===== src/rtl/alu_sub_seq.sv =====
// Multi-cycle two's-complement subtractor: z = x - y computed SLICE bits per clock
// with a registered borrow, producing sign/zero/borrow/parity/overflow flags.
module alu_sub_seq #(
  parameter int WIDTH = 16,
  parameter int SLICE = 4
) (
  input  logic             clk,
  input  logic             rst_n,
  input  logic             start,
  input  logic [WIDTH-1:0] x,
  input  logic [WIDTH-1:0] y,
  output logic             busy,
  output logic             done,
  output logic [WIDTH-1:0] z,
  output logic             sign,
  output logic             zero,
  output logic             borrow,
  output logic             parity,
  output logic             overflow
);

  localparam int NSLICE = WIDTH / SLICE;
  localparam int CW     = (NSLICE > 1) ? $clog2(NSLICE) : 1;

  typedef enum logic {IDLE, RUN} state_t;

  state_t            state_q, state_d;
  logic [CW-1:0]     cnt_q, cnt_d;
  logic [WIDTH-1:0]  xa_q, xa_d;
  logic [WIDTH-1:0]  ya_q, ya_d;
  logic [WIDTH-1:0]  diff_q, diff_d;
  logic              b_q, b_d;
  logic              done_q, done_d;
  logic [WIDTH-1:0]  z_q, z_d;
  logic              sign_q, sign_d;
  logic              zero_q, zero_d;
  logic              borrow_q, borrow_d;
  logic              parity_q, parity_d;
  logic              ovf_q, ovf_d;

  logic [SLICE-1:0]  xk, yk;
  logic [SLICE:0]    slice_diff;

  // Signed overflow of a subtraction from the operand and result sign bits.
  function automatic logic sub_ovf(input logic xm, input logic ym, input logic zm);
    return (xm & ~ym & ~zm) | (~xm & ym & zm);
  endfunction

  always_comb begin
    state_d    = state_q;
    cnt_d      = cnt_q;
    xa_d       = xa_q;
    ya_d       = ya_q;
    diff_d     = diff_q;
    b_d        = b_q;
    done_d     = 1'b0;
    z_d        = z_q;
    sign_d     = sign_q;
    zero_d     = zero_q;
    borrow_d   = borrow_q;
    parity_d   = parity_q;
    ovf_d      = ovf_q;
    xk         = xa_q[cnt_q*SLICE +: SLICE];
    yk         = ya_q[cnt_q*SLICE +: SLICE];
    // Extra MSB of the widened subtraction is the slice borrow-out.
    slice_diff = {1'b0, xk} - {1'b0, yk} - {{SLICE{1'b0}}, b_q};

    case (state_q)
      IDLE: begin
        if (start) begin
          state_d = RUN;
          xa_d    = x;
          ya_d    = y;
          b_d     = 1'b0;
          cnt_d   = '0;
          diff_d  = '0;
        end
      end
      RUN: begin
        diff_d[cnt_q*SLICE +: SLICE] = slice_diff[SLICE-1:0];
        b_d   = slice_diff[SLICE];
        cnt_d = cnt_q + 1'b1;
        if (cnt_q == CW'(NSLICE - 1)) begin
          state_d  = IDLE;
          cnt_d    = '0;
          done_d   = 1'b1;
          z_d      = diff_d;
          sign_d   = diff_d[WIDTH-1];
          zero_d   = ~|diff_d;
          parity_d = ~^diff_d;
          borrow_d = slice_diff[SLICE];
          ovf_d    = sub_ovf(xa_q[WIDTH-1], ya_q[WIDTH-1], diff_d[WIDTH-1]);
        end
      end
      default: state_d = IDLE;
    endcase
  end

  always_ff @(posedge clk or negedge rst_n) begin
    if (!rst_n) begin
      state_q  <= IDLE;
      cnt_q    <= '0;
      xa_q     <= '0;
      ya_q     <= '0;
      diff_q   <= '0;
      b_q      <= 1'b0;
      done_q   <= 1'b0;
      z_q      <= '0;
      sign_q   <= 1'b0;
      zero_q   <= 1'b0;
      borrow_q <= 1'b0;
      parity_q <= 1'b0;
      ovf_q    <= 1'b0;
    end else begin
      state_q  <= state_d;
      cnt_q    <= cnt_d;
      xa_q     <= xa_d;
      ya_q     <= ya_d;
      diff_q   <= diff_d;
      b_q      <= b_d;
      done_q   <= done_d;
      z_q      <= z_d;
      sign_q   <= sign_d;
      zero_q   <= zero_d;
      borrow_q <= borrow_d;
      parity_q <= parity_d;
      ovf_q    <= ovf_d;
    end
  end

  assign busy     = (state_q == RUN);
  assign done     = done_q;
  assign z        = z_q;
  assign sign     = sign_q;
  assign zero     = zero_q;
  assign borrow   = borrow_q;
  assign parity   = parity_q;
  assign overflow = ovf_q;

endmodule

===== config.mk =====
export PLATFORM = asap7
export DESIGN_NAME = alu_sub_seq
export DESIGN_NICKNAME = d
export VERILOG_FILES = /design/src/rtl/alu_sub_seq.sv
export SDC_FILE = /design/constraint.sdc
export NUM_CORES = 1
export LEC_CHECK = 0
export ABC_AREA = 0
export BUFFER_PORTS_ARGS = -buffer_cell BUFx2_ASAP7_75t_R
export CAP_MARGIN = 20
export CORE_MARGIN = 1
export CORE_UTILIZATION = 60
export CORNER = TC
export CTS_BUF_LIST = BUFx8_ASAP7_75t_R
export CTS_CLUSTER_DIAMETER = 20
export DETAILED_ROUTE_END_ITERATION = 10
export MAX_ROUTING_LAYER = M5
export PLACE_DENSITY = 0.83
export SETUP_SLACK_MARGIN = 2.0
export SYNTH_ARGS = -nofsm -noshare
export SYNTH_HDL_FRONTEND = slang
export SYNTH_SLANG_ARGS = --single-unit

===== constraint.sdc =====
# times in ps, capacitances in fF
create_clock -name clk -period 980 [get_ports clk]
set_clock_uncertainty 10 [all_clocks]
set_input_delay 49 -clock clk [delete_from_list [all_inputs] [get_ports clk]]
set_output_delay 49 -clock clk [all_outputs]
set_load 2 [all_outputs]

==> Yosys cells after proc, flatten, opt, wreduce, memory -nomap -nowiden <==
Cells that the tools add are included.
W data, S select, Z words.
{ "word_totals": {"wordCells": 50, "out_inout_bits": 23, "reg_bits": 74} }
{ "op_classes": {"bitwise": 9, "n_reduce_logical": 5, "muxes": 13, "n_addsub": 4, "n_eq_ne": 2, "shift": 4} }
{ "ops": {"columns": ["op", "n"], "rows": [
  ["$neg A4 Y34", 1],
  ["$shift A4 B34 Y16 const A", 1],
  ["$shiftx A4 B34 Y16", 1],
  ["$pmux W16 S2", 1],
  ["$shiftx A16 B5 Y4", 2],
  ["$bwmux W16", 1],
  ["$mux W16", 1],
  ["$reduce_or A16 Y1", 1],
  ["$reduce_xnor A16 Y1", 1],
  ["$mux W1", 5],
  ["$sub A4 B4 Y5", 1],
  ["$sub A5 B1 Y5", 1],
  ["$and A1 B1 Y1", 4],
  ["$mux W2", 2],
  ["$not A1 Y1", 4],
  ["$pmux W1 S2", 2],
  ["$pmux W2 S2", 1],
  ["$reduce_and A2 Y1", 2],
  ["$add A2 B1 Y2 const B", 1],
  ["$eq A2 B2 Y1 const B", 1],
  ["$ne A2 B2 Y1 const B", 1],
  ["$logic_not A1 Y1", 1],
  ["$or A1 B1 Y1", 1]
]} }

==> Longest topological paths before layout <==
Gate-level depths: netlist (run 1).
{ "logic_depth": {"depth_word": 8, "depth_mapped": 19, "mapped_depth_nobuf": 17} }

==> Worst setup path after synthesis (run 1) <==
Ideal clock, no wire load.
{ "synth_timing": {"path_kind": "register to register", "start": "register cnt_q[1]", "end": "register parity_q, in the netlist parity", "path_stages_with_launch": 20, "t_required_ps": 951.0, "setup_slack_ps": 264.7, "t_arrival_ps": 686.3, "cell_sequence": "DFFASRHQNx1 > BUFx2 > BUFx2 > BUFx2 > AND2x2 > AO21x1 > OA21x2 > FAx1 > INVx1 > FAx1 > XNOR2x2 > NAND2x1 > OA211x2 > AO21x1 > XNOR2x1 > XNOR2x2 > XNOR2x2 > OR3x1 > NAND3x1 > AO31x2"} }
{ "synth_via": {"elab_chain_len": 6, "elab_cells_between_ends": 11, "classes_between": "add/sub: 3; eq/ne: 1; shift: 4; mux: 1; reduce/logical: 2"} }
{ "synth_rtl": {"columns": ["item", "line", "text"], "rows": [
  ["start: declaration", "28", "logic [CW-1:0] cnt_q, cnt_d;"],
  ["start signal: assignment", "116", "cnt_q <= cnt_d;"],
  ["$shiftx A16 B5 Y4 (on tied branches)", "63, 64", null],
  ["$sub A4 B4 Y5", "66", "slice_diff = {1'b0, xk} - {1'b0, yk} - {{SLICE{1'b0}}, b_q};"],
  ["$sub A5 B1 Y5", "66", null],
  ["$shiftx A4 B34 Y16", "80", "diff_d[cnt_q*SLICE +: SLICE] = slice_diff[SLICE-1:0];"],
  ["$bwmux W16", "80", null],
  ["$reduce_xnor A16 Y1", "90", "parity_d = ~^diff_d;"],
  ["end signal: assignment", "126", "parity_q <= parity_d;"],
  ["end: declaration", "38", "logic parity_q, parity_d;"]
]} }
Several ways; a longest one is shown, not always the timed one.
A chain may end at the register's enable or synchronous reset.

==> Final worst setup path (run 1) <==
{ "layout_timing": {"start": "register cnt_q[0]", "end": "register parity_q, in the netlist parity"} }
Same word-level chain as after synthesis.

==> results of run 1 <==
logic make-up after synthesis:
group,Yosys count
fa+ha+maj,4
flops,73
other cells,1
compound gates,137
simple gates,117
buf+inv,73
xor+xnor,20
per-stage QoR:
| step | hold slack, ps | util (%) | instance area, um^2 | setup WS [ps] |
|---|---|---|---|---|
| 2_1_floorplan | 17.8 | - | 63.5 | 265 |
| 3_3_place_gp | 47.9 | 70.0 | 68.0 | 240 |
| 3_5_place_dp | 48.2 | 70.0 | 68.0 | 222 |
| 4_1_cts | 5.17 | 72.0 | 69.9 | 220 |
| 5_1_grt | 3.35 | 72.0 | 69.9 | 189 |
| 6_report | 4.76 | 72.0 | 69.9 | 217 |
Yosys cell counts:
cell type,instances
AND2x2,20
AND3x1,14
AND4x1,2
AO21x1,60
AO21x2,1
AO31x2,1
AO32x1,1
AO33x2,2
AOI211x1,1
AOI21x1,4
BUFx2,26
BUFx6f,2
DFFASRHQNx1,73
FAx1,2
INVx1,43
INVx2,1
INVx3,1
MAJx2,2
NAND2x1,29
NAND3x1,1
NOR2x1,29
NOR2x2,3
OA211x2,13
OA21x2,34
OAI21x1,20
OR2x2,4
OR3x1,13
OR5x1,2
TIEHIx1,1
XNOR2x1,5
XNOR2x2,8
XOR2x2,7
registers in the layout, summed over array words and instances, names as in the netlist, 2 cells and up:
name and cells:
ya_q 16, cnt_q 2, xa_q 16, z 16, diff_q 16
area by class of cell:
type / count / area, um^2 / area share (%)
Clock buffer: 9 / 1.57 / 2.25
Clock inverter: 6 / 0.335 / 0.480
Inverter: 45 / 2.01 / 2.88
Multi-Input combinational cell: 278 / 28.5 / 40.8
Sequential cell: 73 / 27.7 / 39.6
Tap cell: 72 / 2.10 / 3.01
Tie cell: 73 / 3.19 / 4.57
Timing Repair Buffer: 61 / 4.51 / 6.45
layer usage:
layer / track usage (%) / up-vias / routed length (um)
M6: - / 0 / 0
M1: - / 1553 / -
M3: 20.1 / 246 / 554
M4: 2.20 / 34 / 95
M5: 2.78 / 0 / 32
M7: - / - / 0
M2: 20.6 / 2211 / 379
how the worst max path moves through the flow:
| stage | cells past startpoint | slack, ps | end |
|---|---|---|---|
| finish | 16 | 217 | parity$_DFFE_PN0P_ |
| global route | 16 | 189 | parity$_DFFE_PN0P_ |
| CTS | 16 | 220 | parity$_DFFE_PN0P_ |
| detailed placement | 16 | 222 | parity$_DFFE_PN0P_ |
| global placement | 16 | 240 | parity$_DFFE_PN0P_ |
| floorplan | 19 | 265 | parity$_DFFE_PN0P_ |
==> qor.yml, run 1 <==
drt:
  drtIter0Drc: 117
  ant_nets: 0
  wire_per_inst_um: 1.72
  wl_um: 1060
  via_per_inst: 6.55
  drtPass1Iterations: 4
  vias: 4044
  drc: 0
global_route:
  grt_pass1_vias: 3863
  grt_max_degree: 74
  grt_pass1_wl_um: 1820
  track_usage_pct: 12.2
  grt_overflow: 0
critical_path:
  required_ps: 1005
  crit_path_start_kind: "register"
  cp_num_buf_inv: 2
  rrSetupSlack_ps: 217
  r2r-end: "parity$_DFFE_PN0P_"
  arrival_ps: 788
  path_cells: "INVx2 -> OA211x2 -> AO21x1 -> FAx1 -> INVx1 -> FAx1 -> XNOR2x2 -> NAND2x1 -> OA211x2 -> AO21x1 -> XNOR2x1 -> XNOR2x2 -> XNOR2x2 -> OR3x1 -> NAND3x1 -> AO31x2"
  worstSetupStartpoint: "cnt_q[0]$_DFFE_PN0P_"
  critPathKind: "register to register"
  path_delay_family: "compound AO/OA/AOI/OAI gates"
  timing.rr.start: "cnt_q[0]$_DFFE_PN0P_"
  crit_path_top_delay_cell: "FAx1"
  critical_path.most_common_cell: "XNOR2x2"
  r2r_cells: 16
  end_kind: "register"
  cp_slowest_stage_delay_ps: 134
  cp_max_fo: 24
clocking:
  clkTransAtPathRegs_ps: 17
  numCtsBuffers: 9
  postCtsSetupBuffers: 0
  hold_buffers: 0
  cts.sinks: 73
  cts_tree: "built"
  htreeDepth: 3
  root_buffer: "BUFx8"
  insertion_delay_ps: 54
  clk_path_buf_depth: 2
  ctsResizeCount: 0
sta:
  maxSlewHeadroom_pct: 31.2
  setup_viol: 0
  min_period_ps: 763
  max_slew.worst_pin.slew_ps: 220
  rsz0062_at_grt: "no"
  hold_violations: 0
  maxSlewViolCount: 0
  fin_crit_sh_pct: 77.8
  timing.fmax_ghz: 1.31
  tns_ps: 0
synth:
  yosysTopAreaCell: "DFFASRHQNx1"
  synth_compound_area_share_pct: 23.1
  synth_fa_ha_area_share_pct: 1.11
  synth.area.top_cells: "DFFASRHQNx1 46%, AO21x1 8.7%, OA21x2 5.7%, NAND2x1 4.2%, NOR2x1 4.2%"
  yosys_warnings: 1
  synth_area_um2: 60.4
  synth_simple_gate_area_share_pct: 17.5
  ys_ff_latch: 73
  ys_types: 32
  synth_top_cell_area_share_pct: 45.8
  synth_cells: 425
  syn_avg_cell_area_um2: 0.142
  synth_xor_area_share_pct: 5.43
  synth_seq_area_share_pct: 45.8
  synth_comb_area_leader: "compound AO/OA/AOI/OAI gates"
cells_and_area:
  syn_to_final_growth_pct: 15.7
  fin_cells: 617
  antenna_cells: 0
  fin_nets: 578
  final_cell_mix: "73 x DFFASRHQNx1, 73 x TIEHIx1, 60 x AO21x1"
  nFillCells: 505
  layout-drive-gt1-share_pct: 31.4
die:
  die_w_um: 12.0
  start_util_pct: 62.2
  rows: 36
  coreArea_um2: 97.1
  ios: 58
  die_area_um2: 145
  die_h_um: 12.0
min_path:
  min_path_cells: 2
  hold_class: "input pin to register"
  hp-start: "x[2]"
  hold_end: "xa_q[2]$_DFFE_PN0P_"
placement:
  gp_congestion: 0.608
  port_buffers: 57
  placedCellCount: 602
  hpwlAfterDp_um: 761
status:
  status: "finished clean"
job:
  cap_violations: 0
Power of run 1 is left out: the tool's default activity adds up to more than one toggle a clock period on the data nets, which glitch-free logic cannot reach.
==> run 2: changes to the inputs <==
--- a/config.mk
+++ b/config.mk
@@ -5,17 +5,17 @@
 export SDC_FILE = /design/constraint.sdc
 export NUM_CORES = 1
 export LEC_CHECK = 0
-export ABC_AREA = 0
+export ABC_AREA = 1
 export BUFFER_PORTS_ARGS = -buffer_cell BUFx2_ASAP7_75t_R
 export CAP_MARGIN = 20
 export CORE_MARGIN = 1
-export CORE_UTILIZATION = 60
+export CORE_UTILIZATION = 55
 export CORNER = TC
 export CTS_BUF_LIST = BUFx8_ASAP7_75t_R
 export CTS_CLUSTER_DIAMETER = 20
 export DETAILED_ROUTE_END_ITERATION = 10
 export MAX_ROUTING_LAYER = M5
-export PLACE_DENSITY = 0.83
+export PLACE_DENSITY = 0.8
 export SETUP_SLACK_MARGIN = 2.0
 export SYNTH_ARGS = -nofsm -noshare
 export SYNTH_HDL_FRONTEND = slang
==> constraint.sdc (replaced) <==
# times in ps, capacitances in fF
create_clock -name clk -period 655 [get_ports clk]
set_clock_uncertainty 10 [all_clocks]
set_input_delay 32.75 -clock clk [delete_from_list [all_inputs] [get_ports clk]]
set_output_delay 32.75 -clock clk [all_outputs]
set_load 2 [all_outputs]
==> qor.yml, run 2 <==
cells_and_area:
  layout-drive-gt1-share_pct: 24.5  # -6.9 points
  nFillCells: 627  # +24%
  final_cell_mix: "89 x BUFx2, 77 x NOR2x1, 73 x DFFASRHQNx1, 73 x TIEHIx1, 65 x AO21x1"
  syn_to_final_growth_pct: 19.8
  antenna_cells: 0  # unchanged
  multi_input_area_um2: 30.7  # +7.9%
  regArea_um2: 27.7  # unchanged
  final_common_cell: "BUFx2"
  fin_nets: 653  # +13%
synth:
  synth_compound_area_share_pct: 25.6  # +2.5 points
  yosys_warnings: 1  # unchanged
  yosysTopAreaCell: "DFFASRHQNx1"
  synth.area.top_cells: "DFFASRHQNx1 43%, NOR2x1 11%, AO21x1 8.9%, AOI21x1 5.7%, OAI21x1 4.4%"
  synth_top_cell_area_share_pct: 43.3  # -2.5 points
  synth_fa_ha_area_share_pct: 0.845  # -0.27 points
  synth_area_um2: 63.9  # +5.7%
  dominantRegCellSynth: "DFFASRHQNx1"
  ys_ff_latch: 73  # unchanged
  synth_seq_area_share_pct: 43.3  # -2.5 points
  synth_xor_area_share_pct: 2.10  # -3.3 points
  ys_types: 36  # +13%
  ys_top_cells_by_count: "77 x NOR2x1, 73 x DFFASRHQNx1, 65 x AO21x1"
  synth-async-reset-ratio_pct: 100  # unchanged
  synth_most_common_cell: "NOR2x1"
  synth_cells: 457  # +7.5%
  syn_avg_cell_area_um2: 0.140  # -1.7%
  synth_simple_gate_area_share_pct: 19.6  # +2.1 points
  synth_comb_area_leader: "compound AO/OA/AOI/OAI gates"
placement:
  gp_congestion: 0.647  # +6.4%
  port_buffers: 57  # unchanged
  hpwlAfterDp_um: 847  # +11%
sta:
  hold_violations: 0  # unchanged
  timing.fmax_ghz: 1.60  # +22%
  tns_ps: 0  # unchanged
  rsz0062_at_grt: "no"
  max_slew.worst_pin.slew_ps: 233  # +12.7 ps
  maxSlewHeadroom_pct: 27.3  # -4.0 points
  setup_viol: 0  # unchanged
  maxSlewViolCount: 0  # unchanged
  min_period_ps: 626  # -137 ps
  fin_crit_sh_pct: 95.5  # +18 points
clocking:
  insertion_delay_ps: 55  # about the same
  htreeDepth: 3  # unchanged
  numCtsBuffers: 9  # unchanged
  clk_path_buf_depth: 2  # unchanged
  cts_tree: "built"
  root_buffer: "BUFx8"
  clkTransAtPathRegs_ps: 17  # about the same
  postCtsSetupBuffers: 0  # unchanged
  cts.sinks: 73  # unchanged
min_path:
  min_path_cells: 3  # +1
  hp-start: "y[9]"
  hold_class: "input pin to register"
die:
  die_h_um: 12.8  # +6.2%
  rows: 39  # +8.3%
  die_area_um2: 163  # +13%
  start_util_pct: 56.4  # -5.8 points
  die_w_um: 12.8  # +6.2%
  ios: 58  # unchanged
  coreArea_um2: 113  # +17%
drt:
  ant_nets: 0  # unchanged
  via_per_inst: 6.41  # -2.2%
  drc: 0  # unchanged
  vias: 4480  # +11%
  drtIter0Drc: 143  # +22%
  drtPass1Iterations: 5  # +1
  wl_um: 1170  # +10%
  wire_per_inst_um: 1.68  # -2.7%
critical_path:
  end_kind: "register"
  critPathKind: "register to register"
  required_ps: 681  # -325 ps
  critical_path.most_common_cell: "AOI21x1"
  arrival_ps: 651  # -137 ps
  cp_max_fo: 10  # -58%
  crit_path_top_delay_cell: "DFFASRHQNx1"
  timing.rr.start: "cnt_q[0]$_DFFE_PN0P_"
  crit_path_start_kind: "register"
  worstSetupStartpoint: "cnt_q[0]$_DFFE_PN0P_"
  r2r_cells: 19  # +3
  cp_slowest_stage_delay_ps: 100  # -35 ps
  path_cells: "INVx5 -> NOR2x2 -> INVx1 -> OAI22x1 -> AO221x1 -> FAx1 -> INVx1 -> FAx1 -> INVx1 -> AOI21x1 -> NOR2x2 -> NAND2x2 -> NAND3x1 -> AOI21x1 -> OAI21x1 -> NAND2x1 -> XOR2x1 -> AOI21x1 -> AOI21x1"
global_route:
  grt_pass1_wl_um: 1950  # +7.2%
  grt_pass1_vias: 4206  # +8.9%
  grt_max_degree: 74  # unchanged
  track_usage_pct: 11.9  # -0.35 points
  grt_overflow: 0  # unchanged
status:
  status: "finished clean"
job:
  cap_violations: 0  # unchanged
## run 2: changes by cell type in the layout (fill, tap and decap cells not counted), moves of 6 or more
cell	delta
INVx1	+19
OAI22x1	+12
XNOR2x2	-7
NOR2x2	+6
BUFx2	+32
OA21x2	-26
AND2x2	-15
NOR2x1	+48
OR3x1	-13
NAND2x1	-12
OA211x2	-13
AOI21x1	+27
## run 2: worst max-delay path: cells and delay by family (launching register included)
kind | cells | cell delay, ps
AO/OA/AOI/OAI | 7 | 161
AND/OR/NAND/NOR | 5 | 125
buffers and inverters | 4 | 107
flip-flops | 1 | 100
adder cells (fa/ha/maj) | 2 | 72
XOR/XNOR | 1 | 28
## run 2: what timing repair did
item,in CTS,in global routing
resized for setup,0,0
hold buffers,32,0
endpoints found under the hold margin,32,0
## run 2: stage by stage
stage | instance area (um^2) | hold slack, ps | util [%] | cells | setup slack [ps]
finish | 76.5 | 4.19 | 67.6 | 699 | 29.5
global route | 76.5 | 1.77 | 67.6 | 699 | 4.68
CTS | 76.5 | 4.32 | 67.6 | 699 | 29.9
detailed placement | 71.9 | 47.5 | 63.5 | 651 | 27.9
global placement | 71.9 | 47.2 | 63.5 | 651 | 40.1
floorplan | 67.0 | 1.59 | - | 529 | 34.7
## run 2: cell families after synthesis
family,after synthesis
other cells,1
simple gates,129
fa+ha+maj,3
buf+inv,90
flops,73
compound gates,153
xor+xnor,8
## run 2: path summary, 6_finish.rpt
path / end / slack, ps
max: parity$_DFFE_PN0P_ / 29
min: ya_q[9]$_DFFE_PN0P_ / 4
max reg2reg: parity$_DFFE_PN0P_ / 29
min reg2reg: b_q$_DFFE_PN0P_ / 48
max in group asynchronous: xa_q[14]$_DFFE_PN0P_ / 557
min in group asynchronous: z[5]$_DFFE_PN0P_ / 19
## run 2: metal layers
metal	track usage, %	vias to the layer above	wire (um)
M3	17.9	266	589
M5	2.33	0	25
M6	-	0	0
M4	2.65	28	107
M7	-	-	0
M1	-	1723	-
M2	21.9	2463	448
## run 2: layout make-up
| type | count | area share (%) |
|---|---|---|
| multi-input combinational | 293 | 40.2 |
| sequential | 73 | 36.2 |
| timing repair buffer | 98 | 9.51 |
| tie | 73 | 4.17 |
| clock inverter | 5 | 0.476 |
| inverter | 68 | 4.04 |
| clock buffer | 11 | 2.51 |
| tap | 78 | 2.97 |
Power of run 2 is left out for the same reason.
